==> config.mk <==
export PLATFORM = ihp-sg13g2
export DESIGN_NAME = pipe_elastic_chain_t
export DESIGN_NICKNAME = d
export VERILOG_FILES = /design/src/rtl/pipe_elastic_chain_t.sv
export SDC_FILE = /design/constraint.sdc
export NUM_CORES = 1
export LEC_CHECK = 0
export ABC_CLOCK_PERIOD_IN_PS = 2000
export BUFFER_PORTS_ARGS = -buffer_cell sg13g2_buf_4
export CAP_MARGIN = 20
export CORE_MARGIN = 20
export CORE_UTILIZATION = 40
export DETAILED_ROUTE_END_ITERATION = 10
export PLACE_DENSITY_LB_ADDON = 0.3
export SYNTH_ARGS = -nofsm -noshare
export SYNTH_HDL_FRONTEND = slang
export SYNTH_SLANG_ARGS = --single-unit
export TNS_END_PERCENT = 30
==> constraint.sdc <==
create_clock -name CLK -period 2 [get_ports CLK]
set_clock_uncertainty 0.2 [all_clocks]
set_input_delay 0.1 -clock CLK [delete_from_list [all_inputs] [get_ports CLK]]
set_output_delay 0.1 -clock CLK [all_outputs]
set_load 0.01 [all_outputs]
==> src/rtl/pipe_elastic_chain_t.sv <==
// Elastic register chain: DEPTH valid/ready stages with bubble
// collapsing and a synchronous flush that clears every valid bit.
module pipe_elastic_chain_t #(
  parameter int                   BIT_WIDTH     = 32,
  parameter int                   DEPTH         = 2,
  parameter logic [BIT_WIDTH-1:0] DEFAULT_VALUE = '0,
  parameter int                   OCC_W         = $clog2(DEPTH+1)
) (
  input  logic                 CLK,
  input  logic                 RST,
  input  logic                 FLUSH,
  input  logic                 IN_VALID,
  output logic                 IN_READY,
  input  logic [BIT_WIDTH-1:0] IN_DATA,
  output logic                 OUT_VALID,
  input  logic                 OUT_READY,
  output logic [BIT_WIDTH-1:0] OUT_DATA,
  output logic [OCC_W-1:0]     OCCUPANCY
);

  logic [DEPTH-1:0]     vld_q;
  logic [DEPTH-1:0]     vld_d;
  logic [DEPTH-1:0]     mv;
  logic [BIT_WIDTH-1:0] dat_q [DEPTH];
  logic [BIT_WIDTH-1:0] dat_d [DEPTH];
  logic [OCC_W-1:0]     occ;
  logic                 accept;

  // A stage moves if its successor is empty or moving itself
  always_comb begin
    mv = '0;
    mv[DEPTH-1] = vld_q[DEPTH-1] & OUT_READY;
    for (int i = DEPTH - 2; i >= 0; i--) begin
      mv[i] = vld_q[i] & (~vld_q[i+1] | mv[i+1]);
    end
  end

  assign IN_READY  = ~FLUSH & (~vld_q[0] | mv[0]);
  assign accept    = IN_VALID & IN_READY;
  assign OUT_VALID = vld_q[DEPTH-1] & ~FLUSH;
  assign OUT_DATA  = dat_q[DEPTH-1];

  always_comb begin
    vld_d = vld_q;
    dat_d = dat_q;
    if (FLUSH) begin
      vld_d = '0;
    end else begin
      if (accept) begin
        vld_d[0] = 1'b1;
        dat_d[0] = IN_DATA;
      end else if (mv[0]) begin
        vld_d[0] = 1'b0;
      end
      for (int i = 1; i < DEPTH; i++) begin
        if (mv[i-1]) begin
          vld_d[i] = 1'b1;
          dat_d[i] = dat_q[i-1];
        end else if (mv[i]) begin
          vld_d[i] = 1'b0;
        end
      end
    end
  end

  always_ff @(posedge CLK or posedge RST) begin
    if (RST) begin
      vld_q <= '0;
      for (int i = 0; i < DEPTH; i++) begin
        dat_q[i] <= DEFAULT_VALUE;
      end
    end else begin
      vld_q <= vld_d;
      for (int i = 0; i < DEPTH; i++) begin
        dat_q[i] <= dat_d[i];
      end
    end
  end

  always_comb begin
    occ = '0;
    for (int i = 0; i < DEPTH; i++) begin
      occ = occ + OCC_W'(vld_q[i]);
    end
  end

  assign OCCUPANCY = occ;

  a_in_hold: assert property (
    @(posedge CLK) disable iff (RST)
    IN_VALID && !IN_READY && !FLUSH |=> IN_VALID);

  a_out_hold: assert property (
    @(posedge CLK) disable iff (RST)
    OUT_VALID && !OUT_READY && !FLUSH |=> OUT_VALID);

endmodule

==> qor.txt <==
status - complete, but fails checks
failing checks - fanout limit
top cells by count, synth - 66 x dfrbpq_1, 62 x mux2_1, 32 x buf_1
register area share after synthesis - 65.8%
area grow syn2layout - 39.3%
IO Pins - 73
critical path class - flop to flop
placed cells - 238
largest net degree at the start of global routing - 17
most common cell in the netlist - dfrbpq_1
Yosys reg bits - 66
Slowest-stage cell, CP - dlygate4sd3_1
Placer Congestion - 0.517
Setup crit end kind - flop
worst hold path type - input port to flop
Pwr Total - 0.00383 W
Avg Cell Area, Syn - 26.9 sq um
H-tree Lvls - 4
final setup vio count - 0
nets - 332
DR iter-0 viols - 78
crit-path max cell delay - 380 ps
synth warn - 1
num rows - 28
Num CTS Buffers - 17
CTS tree - done
Worst VDD drop - 4.29 mV
vias per cell - 5.20
area share of the largest cell type after synthesis - 65.8%
Max Cap Viol - 0
clock buffer depth - 2
ant diodes - 0
post-cts sizing count - 0
placed wire-length estimate - 6340 microns
IO Port Bufs - 72
worst-path fanout max - 5
die area - 22800 sq um
clock slew at reported path FFs - 30 ps
initial antenna violation count - 0
clock root cell - buf_4
gr ovfl total - 0
CP Launch Type - flop
dominant synthesized flop cell - dfrbpq_1
CP arrival - 1430 ps
CTS Sinks - 66
unrepaired setup endpoints after global routing - no
most used cell, CP - nand3b_1
crit share post-route - 70.9%
final instance count without filler cells - 307
cell area after synthesis - 4920 sq um
die width - 151 microns
Total GRT Usage - 5.48%
Fmax - 705 MHz
Setup TNS Final - 0 ps
minimum clock period - 1420 ps
First-pass DRT Iterations - 3
Worst Reg-to-Reg Cells - 4
share of layout cells above drive strength 1 - 31.6%
WL per Instance - 27.6 microns
Die H - 151 microns
Syn Nets - 220
ANT nets after route - 0
number of global-route vias before repair - 1851
Initial Util - 42.1%
first-pass GRT wire length - 13000 microns
Leak - 372 nW
Worst Path Required - 2010 ps
Mapped Cells - 183
synth top area cells - dfrbpq_1 66%, mux2_1 23%, buf_1 4.7%
DR vias - 1597
# DRC - 0
Tap Count - 0
Skew-Pair Late Insertion Delay - 330 ps
# Post-CTS Setup Buffers - 0
hold depth - 4
Worst Max-Slew Pin Slew - 261 ps
worst-path cell chain - nand3b_1 > nand3b_1 > mux2_1 > dlygate4sd3_1
Post-Route WL - 8490 microns
leading area contributor after synthesis - dfrbpq_1
max-slew violations - 0
pwr/cell area - 559 nW/um^2
Unique masters post-synth - 15
max-fanout violation count - 1
core area - 11700 sq um
slew margin rel. - 89.6%
final hold vios - 0
[routing by layer]
| metal | global-route usage, % | wire (microns) |
|---|---|---|
| Metal5 | 0 | 0 |
| Metal4 | 0 | 59 |
| Metal3 | 7.85 | 3430 |
| Metal2 | 14.9 | 4990 |
[final timing paths]
kind | startpoint | slack (ps) | to
hold reg to reg | dat_q[44] | 110 | OUT_DATA[12]
setup reg to reg | vld_q[1] | 580 | dat_q[36]
hold / removal | IN_VALID | 30 | dat_q[47]
setup / recovery | vld_q[1] | 580 | dat_q[36]
min in group asynchronous | RST | 260 | OUT_DATA[19]
max in group asynchronous | RST | 820 | OUT_DATA[5]
[flip-flops by register name (all words and copies together), names as in the netlist]
register,count
dat_q,32
vld_q,2
OUT_DATA,32
[report_power, final]
part | switching, W | internal (W)
Clock | 0.000375 | 0.000623
Sequential | 0.000102 | 0.00214
Combinational | 0.000178 | 0.000410
Total | 0.000656 | 0.00317
[timing repair]
item / in CTS / in global routing
hold buffers: 38 / 0
endpoints found under the setup margin: 0 / 0
endpoints found under the hold margin: 39 / 0
[kinds of logic (layout without fill, tap and decap cells)]
family,after synthesis,in the layout,share of synthesized area [%]
AOI/OAI and AO/OA,1,1,0.185
and+or+nand+nor,9,9,1.96
muxes,64,64,23.7
buffers and inverters,42,166,8.12
DFF,66,66,65.8
xor gates and xnor gates,1,1,0.295
[per-stage QoR]
step                hold WS, ps  worst slack, ps  utilization (%)  instance area (sq um)
detailed placement         56.8              595             49.3                   5760
finish                     30.1              583             58.6                   6850
global route               34.1              491             58.6                   6850
floorplan                 -47.3              338                -                   4920
CTS                        28.9              578             58.6                   6850
global placement           54.7              642             49.3                   5760
[critical path, delay by kind of cell, from the launching register on]
family / cells / cell delay (ps)
buffers and inverters: 1 / 380
and+or+nand+nor: 2 / 310
DFF: 1 / 220
muxes: 1 / 190
[cells in the final DEF (no fill, tap or decap)]
master         netlist  routed
nor2_1               2       2
nor3_2               1       1
buf_8                6      16
a21oi_1              1       1
buf_1               32      18
nand3b_1             2       2
inv_1                3      17
mux2_2               2       2
dfrbpq_1            66      66
nor2b_1              2       2
xor2_1               1       1
dlygate4sd3_1        0      38
nor2b_2              1       1
and2_1               1       1
buf_4                0      76
buf_2                1       1
mux2_1              62      62
[area by class of cell]
type                    instances  area (sq um)
clock inverters                14          76.2
repair buffers                132          1850
clock buffers                  17           392
multi-input cells              75          1280
flip-flops and latches         66          3230
fillers                       556          4830
inverters                       3          16.3
Note: power is estimated with default switching activity, not from simulation.
